$ cat config.mk
export PLATFORM = ihp-sg13g2
export DESIGN_NAME = heap_level_ram
export DESIGN_NICKNAME = d
export VERILOG_FILES = /design/src/rtl/heap_level_ram_pkg.sv /design/src/rtl/heap_level_ram_core.sv /design/src/rtl/heap_level_ram.sv
export SDC_FILE = /design/constraint.sdc
export NUM_CORES = 1
export LEC_CHECK = 0
export ABC_AREA = 1
export BUFFER_PORTS_ARGS = -buffer_cell sg13g2_buf_1
export CORE_UTILIZATION = 54
export CTS_CLUSTER_DIAMETER = 40
export DETAILED_ROUTE_END_ITERATION = 6
export PLACE_DENSITY = 0.94
export SLEW_MARGIN = 20
export SYNTH_ARGS = -nofsm -noshare
export SYNTH_HDL_FRONTEND = slang
export SYNTH_SLANG_ARGS = --single-unit
$ cat constraint.sdc
create_clock -name clk -period 3.4 [get_ports clk]
set_clock_uncertainty 0.15 [all_clocks]
set_input_delay 0.68 -clock clk [delete_from_list [all_inputs] [get_ports clk]]
set_output_delay 0.68 -clock clk [all_outputs]
set_load 0.02 [all_outputs]
$ cat src/rtl/heap_level_ram_pkg.sv
// Shared heapsort definitions: empty-node sentinel,
// level sizing helpers and init sequencer states.
package heap_level_ram_pkg;

  localparam logic [63:0] HEAP_EMPTY = '1;

  typedef enum logic {
    IDLE = 1'b0,
    FILL = 1'b1
  } init_state_e;

  function automatic int level_depth(input int level);
    return 1 << level;
  endfunction

  function automatic int level_aw(input int level);
    return (level > 0) ? level : 1;
  endfunction

endpackage

$ cat src/rtl/heap_level_ram_core.sv
// Bare true-dual-port level array, port A wins on
// same-address writes, optional registered read.
module heap_level_ram_core
  import heap_level_ram_pkg::*;
#(
  parameter int DATA_WIDTH   = 32,
  parameter int LEVEL        = 1,
  parameter int READ_LATENCY = 0,
  parameter int AW           = level_aw(LEVEL)
) (
  input  logic                  clk,
  input  logic                  clr_i,
  input  logic [DATA_WIDTH-1:0] clr_data_i,
  input  logic                  we_a_i,
  input  logic [AW-1:0]         addr_a_i,
  input  logic [DATA_WIDTH-1:0] data_a_i,
  output logic [DATA_WIDTH-1:0] q_a_o,
  input  logic                  we_b_i,
  input  logic [AW-1:0]         addr_b_i,
  input  logic [DATA_WIDTH-1:0] data_b_i,
  output logic [DATA_WIDTH-1:0] q_b_o
);

  localparam int    DEPTH     = level_depth(LEVEL);
  localparam string RAM_STYLE =
    (DEPTH >= 64) ? "block" : "distributed";

  (* ram_style = RAM_STYLE *)
  logic [DATA_WIDTH-1:0] ram_q [DEPTH];

  // B first so a same-address A write overrides it
  always_ff @(posedge clk) begin
    if (we_b_i) ram_q[addr_b_i] <= data_b_i;
    if (we_a_i) ram_q[addr_a_i] <= data_a_i;
  end

  if (READ_LATENCY == 0) begin : g_comb
    logic unused_clr;
    assign unused_clr = clr_i ^ (^clr_data_i);
    assign q_a_o = ram_q[addr_a_i];
    assign q_b_o = ram_q[addr_b_i];
  end else begin : g_reg
    logic [DATA_WIDTH-1:0] qa_q;
    logic [DATA_WIDTH-1:0] qb_q;
    always_ff @(posedge clk) begin
      if (clr_i) begin
        qa_q <= clr_data_i;
        qb_q <= clr_data_i;
      end else begin
        qa_q <= ram_q[addr_a_i];
        qb_q <= ram_q[addr_b_i];
      end
    end
    assign q_a_o = qa_q;
    assign q_b_o = qb_q;
  end

endmodule

$ cat src/rtl/heap_level_ram.sv
// Heap level storage with sentinel fill sequencer,
// busy masking and registered write-collision flag.
module heap_level_ram
  import heap_level_ram_pkg::*;
#(
  parameter int DATA_WIDTH   = 32,
  parameter int LEVEL        = 1,
  parameter int ADDR_WIDTH   = 5,
  parameter int READ_LATENCY = 0,
  parameter logic [DATA_WIDTH-1:0] INIT_VALUE =
    HEAP_EMPTY[DATA_WIDTH-1:0]
) (
  input  logic                  clk,
  input  logic                  rst,
  input  logic                  init_req,
  output logic                  init_busy,
  input  logic [DATA_WIDTH-1:0] data_a,
  input  logic                  we_a,
  input  logic [ADDR_WIDTH-1:0] addr_a,
  output logic [DATA_WIDTH-1:0] q_a,
  input  logic [DATA_WIDTH-1:0] data_b,
  input  logic                  we_b,
  input  logic [ADDR_WIDTH-1:0] addr_b,
  output logic [DATA_WIDTH-1:0] q_b,
  output logic                  collision
);

  localparam int AW    = level_aw(LEVEL);
  localparam int DEPTH = level_depth(LEVEL);
  localparam logic [AW-1:0] LAST = AW'(DEPTH - 1);

  init_state_e state_q, state_d;
  logic [AW-1:0] cnt_q, cnt_d;
  logic coll_q, coll_d;
  logic busy;

  logic [AW-1:0] ia, ib;
  logic unused_addr;
  assign unused_addr = ^{addr_a, addr_b};

  if (LEVEL == 0) begin : g_l0
    assign ia = '0;
    assign ib = '0;
  end else begin : g_ln
    assign ia = addr_a[AW-1:0];
    assign ib = addr_b[AW-1:0];
  end

  assign busy = (state_q == FILL);

  always_comb begin
    state_d = state_q;
    cnt_d   = cnt_q;
    unique case (state_q)
      IDLE: begin
        if (init_req) begin
          state_d = FILL;
          cnt_d   = '0;
        end
      end
      FILL: begin
        cnt_d = cnt_q + 1'b1;
        if (cnt_q == LAST) state_d = IDLE;
      end
      default: state_d = FILL;
    endcase
  end

  assign coll_d = !busy && !rst && we_a && we_b && (ia == ib);

  always_ff @(posedge clk) begin
    if (rst) begin
      state_q <= FILL;
      cnt_q   <= '0;
      coll_q  <= 1'b0;
    end else begin
      state_q <= state_d;
      cnt_q   <= cnt_d;
      coll_q  <= coll_d;
    end
  end

  // The fill owns port A; port B is silenced while busy
  logic                  cwe_a, cwe_b;
  logic [AW-1:0]         caddr_a;
  logic [DATA_WIDTH-1:0] cdata_a;
  logic [DATA_WIDTH-1:0] cq_a, cq_b;

  assign cwe_a   = busy || (we_a && !rst);
  assign caddr_a = busy ? cnt_q : ia;
  assign cdata_a = busy ? INIT_VALUE : data_a;
  assign cwe_b   = !busy && !rst && we_b;

  heap_level_ram_core #(
    .DATA_WIDTH   (DATA_WIDTH),
    .LEVEL        (LEVEL),
    .READ_LATENCY (READ_LATENCY),
    .AW           (AW)
  ) u_core (
    .clk        (clk),
    .clr_i      (rst || busy),
    .clr_data_i (INIT_VALUE),
    .we_a_i     (cwe_a),
    .addr_a_i   (caddr_a),
    .data_a_i   (cdata_a),
    .q_a_o      (cq_a),
    .we_b_i     (cwe_b),
    .addr_b_i   (ib),
    .data_b_i   (data_b),
    .q_b_o      (cq_b)
  );

  assign init_busy = busy;
  assign q_a       = busy ? INIT_VALUE : cq_a;
  assign q_b       = busy ? INIT_VALUE : cq_b;
  assign collision = coll_q;

endmodule

$ cat ihp-sg13g2_excerpts/config.mk
# Excerpt of ihp-sg13g2/config.mk
# The design's config.mk overrides what is set with ?=.
export DONT_USE_CELLS += \
sg13g2_lgcp_1 \
sg13g2_sighold \
sg13g2_slgcp_1 \
sg13g2_dfrbp_2
export CORE_MARGIN ?= 17.5
export PLACE_DENSITY ?= 0.65
export MIN_ROUTING_LAYER    ?= Metal2
export MAX_ROUTING_LAYER    ?= Metal5
$ cat ihp-sg13g2_excerpts/tech.lef
# Excerpt of ihp-sg13g2/lef/sg13g2_tech.lef
LAYER Metal2
  TYPE ROUTING ;
  DIRECTION VERTICAL ;
  PITCH 0.48 ;
  WIDTH 0.20 ;
END Metal2
LAYER Metal3
  TYPE ROUTING ;
  DIRECTION HORIZONTAL ;
  PITCH 0.42 ;
  WIDTH 0.20 ;
END Metal3
LAYER Metal4
  TYPE ROUTING ;
  DIRECTION VERTICAL ;
  PITCH 0.48 ;
  WIDTH 0.20 ;
END Metal4
LAYER Metal5
  TYPE ROUTING ;
  DIRECTION HORIZONTAL ;
  PITCH 0.42 ;
  WIDTH 0.20 ;
END Metal5
# Excerpt of ihp-sg13g2/lef/sg13g2_stdcell.lef
SITE CoreSite
  CLASS CORE ;
  SIZE 0.48 BY 3.78 ;
END CoreSite
$ cat ihp-sg13g2_excerpts/setRC.tcl
# Excerpt of ihp-sg13g2/setRC.tcl
# kohm/um and pF/um, for estimates until the routed wires are extracted.
set_layer_rc -layer Metal2 -resistance 2.53519E-03 -capacitance 1.69121E-04
set_layer_rc -layer Metal3 -resistance 1.54329E-03 -capacitance 1.82832E-04
set_layer_rc -layer Metal4 -resistance 6.31424E-04 -capacitance 1.66454E-04
set_layer_rc -layer Metal5 -resistance 6.84051E-04 -capacitance 8.57431E-05
set_wire_rc -signal -resistance 2.07259E-03 -capacitance 1.73072E-04
set_wire_rc -clock -resistance 2.48603E-03 -capacitance 1.44812E-04
$ cat ihp-sg13g2_excerpts/cells.lib
/* Excerpt of the cell library that the flow read, with its values unchanged. It holds, for a
   selection of cell families, the type with the most total area after synthesis of the first run.
   It also covers part of the worst setup path after layout of the first run. Delay tables are given
   for some arcs of that path, cut to the rows and columns near its slews and loads. Of an arc's
   conditions, only those that set its delay on the path are kept. Further tables are examples, with
   their first few index points only. Everything else is left out. */
/* ihp-sg13g2/lib/sg13g2_stdcell_typ_1p20V_25C.lib */
library (sg13g2_stdcell_typ_1p20V_25C) {
  delay_model : table_lookup;
  capacitive_load_unit (1,pf);
  leakage_power_unit : "1pW";
  time_unit : "1ns";
  voltage_unit : "1V";
  nom_temperature : 25;
  nom_voltage : 1.2;
  operating_conditions (sg13g2_stdcell_typ_1p20V_25C) {
    process : 1;
    temperature : 25;
    voltage : 1.2;
  }
  lu_table_template (TIMING_DELAY_7x7ds1) {
    variable_1 : input_net_transition;
    variable_2 : total_output_net_capacitance;
  }
  power_lut_template (passive_POWER_7x1ds1) {
    variable_1 : input_transition_time;
  }
  cell (sg13g2_a21oi_1) {
    area : 9.072;
    cell_leakage_power : 114.477;
    pin (Y) {
      direction : "output";
      function : "!((A1*A2)+B1)";
      max_capacitance : 0.3;
      timing () {
        related_pin : "A1";
        timing_sense : negative_unate;
        timing_type : combinational;
        cell_fall (TIMING_DELAY_7x7ds1) {
          index_1 ("0.0186, 0.0966, 0.174, 0.3294");
          index_2 ("0.001, 0.0234");
          values ( \
            "0.0394872, 0.134277", \
            "0.0686326, 0.176287", \
            "0.0868663, 0.213236", \
            "0.112125, 0.271752" \
          );
        }
      }
    }
    pin (A1) {
      direction : "input";
      capacitance : 0.00301392;
    }
    pin (A2) {
      direction : "input";
      capacitance : 0.00304949;
    }
    pin (B1) {
      direction : "input";
      capacitance : 0.00287829;
    }
  }
  cell (sg13g2_buf_1) {
    area : 7.2576;
    pin (X) {
      direction : "output";
      function : "A";
      max_capacitance : 0.3;
      timing () {
        related_pin : "A";
        timing_sense : positive_unate;
        timing_type : combinational;
        cell_rise (TIMING_DELAY_7x7ds1) {
          index_1 ("0.0186, 0.0966, 0.174, 0.3294");
          index_2 ("0.001, 0.0234, 0.039, 0.0648");
          values ( \
            "0.0497009, 0.115315, 0.158891, 0.230819", \
            "0.0829743, 0.149228, 0.192875, 0.26469", \
            "0.103788, 0.170779, 0.214343, 0.286279", \
            "0.132908, 0.202704, 0.246186, 0.317797" \
          );
        }
      }
    }
    pin (A) {
      direction : "input";
      capacitance : 0.00226339;
    }
  }
  cell (sg13g2_dfrbpq_1) {
    area : 48.9888;
    cell_leakage_power : 510.516;
    pin (Q) {
      direction : "output";
      function : "IQ";
      max_capacitance : 0.3;
    }
    pin (CLK) {
      direction : "input";
      capacitance : 0.00276968;
      internal_power () {
        rise_power (passive_POWER_7x1ds1) {
          index_1 ("0.0186, 0.0966, 0.174");
          values ( \
            "0.0110468, 0.0106605, 0.0106869" \
          );
        }
      }
    }
    pin (D) {
      direction : "input";
      capacitance : 0.00141962;
    }
    pin (RESET_B) {
      direction : "input";
      capacitance : 0.00508666;
    }
    ff (IQ,IQN) {
      clear : "RESET_B'";
      clocked_on : "CLK";
      next_state : "D";
    }
  }
  cell (sg13g2_nand2_1) {
    area : 7.2576;
    cell_leakage_power : 81.2456;
    pin (Y) {
      direction : "output";
      function : "!(A*B)";
      max_capacitance : 0.3;
      timing () {
        related_pin : "A";
        timing_sense : negative_unate;
        timing_type : combinational;
        cell_rise (TIMING_DELAY_7x7ds1) {
          index_1 ("0.0186, 0.0966");
          index_2 ("0.001, 0.0234");
          values ( \
            "0.022718, 0.0868603", \
            "0.0437056, 0.129513" \
          );
        }
      }
      timing () {
        related_pin : "B";
        timing_sense : negative_unate;
        timing_type : combinational;
        cell_fall (TIMING_DELAY_7x7ds1) {
          index_1 ("0.174, 0.3294");
          index_2 ("0.001, 0.0234");
          values ( \
            "0.0739712, 0.196359", \
            "0.0923331, 0.247586" \
          );
        }
      }
    }
    pin (A) {
      direction : "input";
      capacitance : 0.00288593;
    }
    pin (B) {
      direction : "input";
      capacitance : 0.00297812;
    }
  }
  cell (sg13g2_o21ai_1) {
    area : 9.072;
    pin (Y) {
      direction : "output";
      function : "!((A1+A2)*B1)";
      max_capacitance : 0.3;
      timing () {
        related_pin : "B1";
        timing_sense : negative_unate;
        timing_type : combinational;
        when : "(!A1 * A2)";
        cell_rise (TIMING_DELAY_7x7ds1) {
          index_1 ("0.0186, 0.0966");
          index_2 ("0.001, 0.0234, 0.039");
          values ( \
            "0.0262113, 0.103863, 0.156151", \
            "0.049992, 0.147256, 0.200681" \
          );
        }
      }
    }
    pin (A1) {
      direction : "input";
      capacitance : 0.00337155;
    }
    pin (A2) {
      direction : "input";
      capacitance : 0.0033406;
    }
    pin (B1) {
      direction : "input";
      capacitance : 0.00320963;
    }
  }
}
* The excerpt's cells in the synthesized netlist of the first run *
instances and area
  cell type         count  area of all instances (um2)
  dfrbpq_1          67     3282.2
  nand2_1           263    1908.7
  a21oi_1           66     598.8
  o21ai_1           64     580.6
  buf_1             26     188.7
  other types (14)  230    2122.8
  all cells         716    8681.9

* Cell delays on the worst setup path of the routed design of the first run *
Extracted parasitics: loads include the wires, and delays are computed at the effective capacitance, not at the whole load.

start of the path
  path type = input to output
  arrival at the input port = 0.6800 ns

arcs
  cell type  timing arc  edge in and out  input wire delay (ns)  input transition (ns)  fanout  load capacitance (pF)  arc delay (ns)
  buf_1      A->X        rise->rise       0.0000                 0.0001                 8       0.0456                 0.1686
  nand2_1    B->Y        rise->fall       0.0004                 0.1907                 1       0.0033                 0.0888
  nand2_1    A->Y        fall->rise       0.0000                 0.0510                 4       0.0207                 0.0957
  buf_1      A->X        rise->rise       0.0003                 0.0972                 8       0.0441                 0.2063
  buf_1      A->X        rise->rise       0.0018                 0.1848                 7       0.0379                 0.2131
  a21oi_1    A1->Y       rise->fall       0.0004                 0.1604                 1       0.0046                 0.1035
  o21ai_1    B1->Y       fall->rise       0.0000                 0.0697                 1       0.0051                 0.0583
  buf_1      A->X        rise->rise       0.0001                 0.0941                 1       0.0240                 0.1495

end of the path
  arrival = 1.7674 ns
  required time = 2.5700 ns
  path slack = 0.8026 ns

==> results of run 1 <==
cells by family (layout without fill, tap and decap cells):
group	count (synthesis)	in the layout	synth area share
buffers and inverters	115	303	0.120
flip-flops	67	67	0.378
AND/OR/NAND/NOR	403	403	0.365
other	1	67	0.000836
AO/OA/AOI/OAI	130	130	0.136
cells in the mapped netlist:
library cell  instances  area share
nand2_1             263        0.22
nand3_1              97        0.10
dfrbpq_1             67        0.38
a21oi_1              66       0.069
o21ai_1              64       0.067
inv_1                50       0.031
buf_1                26       0.022
nand2b_1             16       0.017
nor2_1               16       0.013
buf_2                15       0.016
buf_8                14       0.038
nand2_2               7      0.0088
buf_4                 5      0.0084
inv_2                 3      0.0025
inv_4                 2      0.0025
nand4_1               2      0.0025
and2_1                1      0.0010
nand3b_1              1      0.0015
tiehi                 1     0.00084
tightest hold or removal path, stage by stage (launching register included):
cell      delay (ns)
dfrbpq_1        0.18
nand2_1         0.04
nand2_1         0.04
power by group through the flow:
stage | Combinational (uW) | Clock, uW | Sequential, uW
floorplan | 617 | 0 | 1560
global placement | 753 | 0 | 1590
detailed placement | 779 | 0 | 1600
CTS | 784 | 615 | 1590
global route | 889 | 655 | 1620
finish | 789 | 610 | 1600
per-layer routing:
layer,up-vias,global-route usage,share of wire
Metal1,2775,-,-
Metal2,2293,0.263,0.51
Metal3,165,0.161,0.44
Metal4,6,0.00677,0.048
Metal5,-,0,0.0018
final timing paths:
kind	startpoint	endpoint	slack, ns	cells after the start
setup / recovery	addr_a[0]	q_a[20]	0.80	8
hold / removal	u_core.ram_q[0][20]$_DFFE_PP_	u_core.ram_q[0][20]$_DFFE_PP_	0.14	2
setup reg to reg	init_busy$_SDFF_PP1_	u_core.ram_q[1][10]$_DFFE_PP_	1.43	10
hold reg to reg	u_core.ram_q[0][20]$_DFFE_PP_	u_core.ram_q[0][20]$_DFFE_PP_	0.14	2
cell type report:
class                           count  area (um2)
Inverter                           55         316
Clock buffer                       17         392
Fill cell                         877        5270
Sequential cell                    67        3280
Clock inverter                     13        70.8
Timing Repair Buffer              218        1580
Multi-Input combinational cell    533        4350
Tie cell                           67         486
registers in the layout (all words and copies together) (netlist names):
register      flops
cnt_q             1
collision         1
init_busy         1
u_core.ram_q     64
cells in the final DEF (no fill, tap or decap):
cell type,netlist,final
buf_8,14,16
o21ai_1,64,64
nand2_2,7,7
nand4_1,2,2
a21oi_1,66,66
nand3b_1,1,1
buf_1,26,218
buf_4,5,1
nand3_1,97,97
tiehi,1,67
inv_4,2,2
dfrbpq_1,67,67
inv_2,3,3
nand2b_1,16,16
nor2_1,16,16
and2_1,1,1
inv_1,50,63
nand2_1,263,263
stage by stage:
step / setup WS [ns] / cells / cell area, um2
3_5_place_dp: 0.807 / 940 / 10000
6_report: 0.803 / 970 / 10500
2_1_floorplan: 1.21 / 782 / 9160
4_1_cts: 0.803 / 970 / 10500
3_3_place_gp: 0.823 / 940 / 10000
5_1_grt: 0.689 / 970 / 10500
==> metrics.txt, run 1 <==
status complete, but fails checks; failing checks fanout limit; max-fanout violation count 1; total die area between 20000 and 30000 um2; Metal4 wire len ~970 um; Worst EP arrival approximately 1.8 ns; CP endpoint kind output pin; Final HPWL DP 16500 um; synth unique cells 19; Synth Warn # 1; Via Count roughly 5200; fin crit period around 2.6 ns; CP delay by family, top buffers and inverters; Final Core Density 0.665; post-route ant nets 0; Sw Pwr 899 uW; Die H 162 um; max_cap viols 0; VDD IR-drop max around 0.014 V; Final #Nets slightly above 1000; Setup TNS 0 ns; vias in the first global route just over 5000; # Post-CTS Setup Buffers 0; worst skew pair latency 0.33 ns; clock root cell buf_4; CP max stage cell buf_1; PortBufs 136; synthesized area just under 9000 um2; Least-Margin Pin Slew between 0.2 and 0.3 ns; worst min path class flop to flop; Metal2 wire length a little over 10000 um; sequential cell area fraction in the yosys report 0.378; Crit Path Category input pin to output pin; Critical Path RT ~2.6 ns; grt total ovfl 0; Leak Pwr 0.370 uW; Synth Register Bits 67; crit path launch type input pin; CTS sink count 67; Mean Syn Cell Area 12.1 um2; most used cell, CP buf_1; routed wire length around 20000 um; Slew headroom 0.899; Initial Util 0.551; CTS tree built; GRT Overall Usage 0.105; Detailed Routing Iterations Pass 1 4; Area Overhead vs Synth 20.7%; drt wl/cell between 20 and 25 um; Num CTS Buffers 17; Max Slew Vio Count 0; Vias per Instance 5.40; Clk network pwr share 0.204; Max Freq 385 MHz; setup violators final 0; hold_buf cts 0; I/O pins about 150; core box area approximately 16000 um2; crit-path max FO 8; largest net degree at the start of global routing 17; CP peak stage delay 0.21 ns; part of the cycle the worst path needs 0.764; Antenna diodes 0; critical-path cell list buf_1 > nand2_1 > nand2_1 > buf_1 > buf_1 > a21oi_1 > o21ai_1 > buf_1; Tap Cells 0; Hold Slack ~0.14 ns; layout cell share with drive strength beyond 1 0.0299; Reg power frac 0.533; first-pass GRT wire length 31700 um; PD cells 286 nW/um2; P_int roughly 2100 uW; CTS Buffer Depth 2; RSZ-0062 raised after global routing no; Post-Synthesis Cells a little over 700; die width between 150 and 200 um; Design Power 2990 uW; row count 33; Final Hold Viols 0; switching part of the total 0.300; Buf/Inv on CP 4; WL Metal3 slightly below 9000 um; Resized cells post-CTS 0; H-tree depth 4; Initial DRC Count 240; residual DRC count 0; Clk pin slew, worst setup/hold paths 0.03 ns; Logic pwr share 0.264; Final GP Congestion 0.551; initial antenna violation count 0
(Power assumes the default switching activity.)
==> run 2: changes to the inputs <==
--- a/config.mk
+++ b/config.mk
@@ -5,7 +5,7 @@
 export SDC_FILE = /design/constraint.sdc
 export NUM_CORES = 1
 export LEC_CHECK = 0
-export ABC_AREA = 1
+export ABC_AREA = 0
 export BUFFER_PORTS_ARGS = -buffer_cell sg13g2_buf_1
 export CORE_UTILIZATION = 54
 export CTS_CLUSTER_DIAMETER = 40
==> constraint.sdc (replaced) <==
create_clock -name clk -period 2.5 [get_ports clk]
set_clock_uncertainty 0.15 [all_clocks]
set_input_delay 0.5 -clock clk [delete_from_list [all_inputs] [get_ports clk]]
set_output_delay 0.5 -clock clk [all_outputs]
set_load 0.02 [all_outputs]
==> run 2 against run 1 <==
The run still ends with fanout limit unresolved. Area after synthesis fell by 4.5%. Register-to-register slack got worse by 0.50 ns. Sequential share of layout area rose by 1.2 points. Synthesized cell count fell by 33%. Worst setup slack got worse by 0.45 ns. Clock power rose by 34%. Critical endpoint is now q_a[13]. Largest cell class unchanged.
==> metrics.txt, run 2 <==
status complete, but fails checks; failing checks fanout limit; Metal2 wire length 10100 um; clock root cell buf_4; WL Metal3 roughly 7600 um; setup violators final 0; Synth Warn # 1; Hold Slack between 0.15 and 0.2 ns; RSZ-0062 raised after global routing no; multi-input logic area 4400 um2; total die area 25200 um2; worst skew pair latency around 0.33 ns; H-tree depth 4; part of the cycle the worst path needs 0.857; highest metal used Metal4; CP endpoint kind output pin; Final #Nets between 700 and 800; PD cells about 310 nW/um2; Placed Cells between 600 and 700; Detailed Routing Iterations Pass 1 4; CTS Buffer Depth 2; Crit Path Category flop to output pin; CTS sink count 67; Commonest cells post-synth mux2_1, nand2_1, dfrbpq_1, nand2b_1, nand3_1; Worst EP arrival 1.49 ns; synthesized area slightly above 8000 um2; Least-Margin Pin Slew roughly 0.56 ns; Critical Path RT around 1.9 ns; max_cap viols 0; initial antenna violation count 0; crit path launch type flop; max reg flops 64; Reg with most FFs u_core.ram_q; post-route ant nets 0; sequential cell area fraction in the yosys report 0.396; vias in the first global route between 4000 and 5000; Initial Util 0.555; die width 159 um; ys flop type dfrbpq_1; flop2flop setup slack between 0.9 and 1 ns; Final HPWL DP ~15000 um; Mean Syn Cell Area roughly 17 um2; sequential cell area 3280 um2; Die H roughly 160 um; most common cell after layout, fill and taps aside buf_1; Synth area leaders dfrbpq_1, mux2_1, nand2b_1; synth unique cells 22; crit-path max FO 8; most frequent cell after synthesis mux2_1; hold_buf cts 0; Antenna diodes 0; Clk pin slew, worst setup/hold paths 0.03 ns; Num CTS Buffers 17; I/O pins 145; Synth Register Bits 67; commonest non-fill, non-tap cells in the layout buf_1, mux2_1, nand2_1; Max Slew Vio Count 0; Final Hold Viols 0; fillers approximately 710; Metal4 wire len a little over 1000 um; Leak Pwr 0.369 uW; Initial DRC Count ~320; Final GP Congestion 0.558; residual DRC count 0; cell taking the most area after synthesis dfrbpq_1; layout cell share with drive strength beyond 1 0.0370; VDD IR-drop max between 0.005 and 0.006 V; fin crit period 2.14 ns; CTS tree built; Vias per Instance about 5.7; worst min path class input pin to flop; routed wire length approximately 19000 um; first-pass GRT wire length between 20000 and 30000 um; Yosys top cell area share 0.396; Via Count around 4100; final non-filler cell total between 700 and 800; row count 32; grt total ovfl 0; # Post-CTS Setup Buffers 0; Slew headroom 0.775; max-fanout violation count 1; Tap Cells 0; GRT Overall Usage 0.101; Setup TNS 0 ns; largest net degree at the start of global routing 17; Post-Synthesis Cells a little under 500; Resized cells post-CTS 0; core box area 14900 um2; Area Overhead vs Synth 21.9%; Max Freq between 400 and 500 MHz; PortBufs 136; drt wl/cell between 20 and 30 um
[run 2: cell types whose count changed after synthesis, sizes merged, moves of 18 or more]
cell    before  now
o21ai       64    1
nand2b      16   65
mux2         0  128
a21oi       66    3
buf         60   42
inv         55    2
nand2      270   69
nand3       97   64
or2          0   33
[run 2: final timing paths]
check / to / from / cells past startpoint
setup / recovery: q_a[13] / init_busy$_SDFF_PP1_ / 6
hold / removal: cnt_q$_SDFFE_PP0P_ / rst / 2
setup reg to reg: u_core.ram_q[1][25]$_DFFE_PP_ / init_busy$_SDFF_PP1_ / 6
hold reg to reg: init_busy$_SDFF_PP1_ / cnt_q$_SDFFE_PP0P_ / 3
[run 2: through the flow]
| stage | cell area (um2) | util | power [uW] | setup WS (ns) |
|---|---|---|---|---|
| CTS | 10100 | 0.677 | 3140 | 0.334 |
| global route | 10100 | 0.677 | 3270 | 0.204 |
| detailed placement | 9640 | 0.646 | 2310 | 0.417 |
| floorplan | 8770 | - | 2150 | 0.820 |
| global placement | 9640 | 0.646 | 2270 | 0.473 |
| finish | 10100 | 0.677 | 3130 | 0.357 |
[run 2: logic make-up after synthesis]
| group | synth area share |
|---|---|
| other cells | 0.000876 |
| simple gates | 0.245 |
| compound gates | 0.00569 |
| flops | 0.396 |
| mux | 0.280 |
| buf+inv | 0.0725 |
[run 2: routing by layer]
| metal | global-route usage | vias up |
|---|---|---|
| Metal1 | - | 2102 |
| Metal2 | 0.271 | 1850 |
| Metal3 | 0.145 | 169 |
| Metal4 | 0.00571 | 0 |
| Metal5 | 0 | - |
[run 2: worst max-delay path, cell delays in order, from the launching register on]
cell,delay [ns]
dfrbpq_1,0.22
inv_2,0.07
buf_1,0.19
buf_1,0.19
buf_1,0.21
nand3_1,0.14
buf_1,0.15
[run 2: final cells by class]
cell class / count / share of cell area
clock buffer: 17 / 0.0388
clock inverter: 13 / 0.00701
inverter: 2 / 0.00126
multi-input combinational: 369 / 0.435
sequential: 67 / 0.325
tie: 67 / 0.0481
timing repair buffer: 194 / 0.144
[run 2: power by group]
group	internal (uW)	switching, uW	total (uW)
Combinational	345	310	655
Sequential	1570	88.8	1660
Clock	497	322	820
==> run 3: changes to the inputs <==
==> constraint.sdc (replaced) <==
create_clock -name clk -period 2.5 [get_ports clk]
set_clock_uncertainty 0.15 [all_clocks]
set_input_delay 0.375 -clock clk [delete_from_list [all_inputs] [get_ports clk]]
set_output_delay 0.375 -clock clk [all_outputs]
set_load 0.02 [all_outputs]
==> run 3 against run 2 <==
The run still ends with fanout limit unresolved. Via count down 1.9%. First-iteration DRC count down 1.9%. Sequential power about the same. Clock power down 1%. Design area about the same. Final cell count up 0.69%. Worst hold slack worse by 0.13 ns. Combinational power about the same. Fmax up 6.8%. Largest cell class unchanged. Highest routed layer is now Metal5.
==> metrics.txt, run 3 (same netlist as run 2, synthesis figures left out) <==
Num CTS Buffers 17; path depth of the worst reg2reg path 6; pre-CTS setup slack around 0.57 ns; Final GP Congestion ~0.55; PD cells approximately 310 nW/um2; Via Count about 4000; Max Slew Vio Count 0; VDD IR-drop max about 0.0044 V; fin crit period between 2 and 2.5 ns; Initial Util 0.555; Resized cells post-CTS 0; Metal3 Use GR 0.142; GRT Overall Usage 0.103; Logic pwr share 0.209; CP endpoint kind output pin; Vias per Instance about 5.5; Die H about 160 um; first-pass GRT wire length roughly 30000 um; max_cap viols 0; switching part of the total 0.229; largest net degree at the start of global routing 17; Initial DRC Count 310; CTS sink count 67; most common cell after layout, fill and taps aside buf_1; Final #Nets approximately 800; Final HPWL DP 15400 um; Reg power frac 0.531; max-fanout violation count 1; max reg flops 64; Least-Margin Pin Slew between 0.5 and 0.6 ns; core box area around 15000 um2; Tap Cells 0; Final Core Density 0.677; commonest non-fill, non-tap cells in the layout buf_1, mux2_1, nand2_1; initial antenna violation count 0; Reg with most FFs u_core.ram_q; Clk pin slew, worst setup/hold paths 0.03 ns; GRT busiest layer Metal2; Final Hold Viols 0; WHS Path Cells 2; Max Freq roughly 500 MHz; H-tree depth 4; Sw Pwr slightly above 700 uW; Leak Pwr 0.368 uW; failing checks fanout limit; GRT Metal2 Usage 0.284; setup violators final 0; crit path launch type flop; crit-path max FO 8; Slew headroom 0.789; residual DRC count 0; PortBufs between 100 and 150; worst min path class input pin to flop; routed wire length 18900 um; drt wl/cell about 26 um; Antenna diodes 0; Metal2 wire length ~11000 um; Clk network pwr share 0.260; Placed Cells around 700; total die area ~25000 um2; Area Overhead vs Synth 21.9%; Setup TNS 0 ns; post-route ant nets 0; RSZ-0062 raised after global routing no; Detailed Routing Iterations Pass 1 4; vias in the first global route about 4200; CTS tree built; WL Metal3 ~7500 um; Metal4 usage in global routing 0.00250; Metal4 wire len 588 um; worst skew pair latency about 0.34 ns; CTS Buffer Depth 2; final non-filler cell total between 700 and 800; Worst EP arrival roughly 1.5 ns; PnR worst setup slack 0.494 ns; Critical Path RT 1.98 ns; hold_buf cts 0; row count 32; grt total ovfl 0; P_int approximately 2400 uW; clock root cell buf_4; Crit Path Category flop to output pin; status complete, but fails checks; part of the cycle the worst path needs 0.803; die width about 160 um; Design Power 3120 uW; I/O pins 145; layout cell share with drive strength beyond 1 0.0327; # Post-CTS Setup Buffers 0
## run 3: cell count changes in the layout (fill, tap and decap cells not counted)
cell   before  now
buf_8      17   16
buf_1     186  194
buf_4       5    3
## run 3: path summary, 6_finish.rpt
kind	end	from	slack [ns]
worst min-delay path	cnt_q$_SDFFE_PP0P_	rst	0.06
worst max-delay path	q_a[22]	init_busy$_SDFF_PP1_	0.49
worst max register to register	u_core.ram_q[0][28]$_DFFE_PP_	init_busy$_SDFF_PP1_	0.84
worst min register to register	init_busy$_SDFF_PP1_	cnt_q$_SDFFE_PP0P_	0.22
## run 3: power by group through the flow
stage,logic [uW],registers (uW),clock network [uW]
5_1_grt,713,1670,871
3_5_place_dp,644,1670,0
3_3_place_gp,613,1660,0
6_report,652,1660,812
2_1_floorplan,512,1640,0
4_1_cts,649,1660,822
## run 3: per-layer routing
metal,up-vias,part of all wire
Metal1,2109,-
Metal2,1819,0.57
Metal3,107,0.40
Metal4,6,0.031
Metal5,-,0.00037
## run 3: worst max-delay path, stage by stage (launching register included)
cell and delay, ns:
dfrbpq_1 0.23, inv_2 0.13, buf_1 0.17, buf_1 0.14, buf_1 0.19, nand3_1 0.14, buf_1 0.15
## run 3: layout make-up
class | count | area [um2]
clock buffers | 17 | 392
clock inverters | 13 | 70.8
fillers | 716 | 4820
repair buffers | 199 | 1460
multi-input cells | 369 | 4400
flip-flops and latches | 67 | 3280
inverters | 2 | 12.7
tie cells | 67 | 486
## run 3: per-stage QoR
step | instance area (um2) | hold slack, ns
floorplan | 8770 | 0.174
global placement | 9640 | 0.193
detailed placement | 9640 | 0.211
CTS | 10100 | 0.0590
global route | 10100 | 0.0522
finish | 10100 | 0.0640
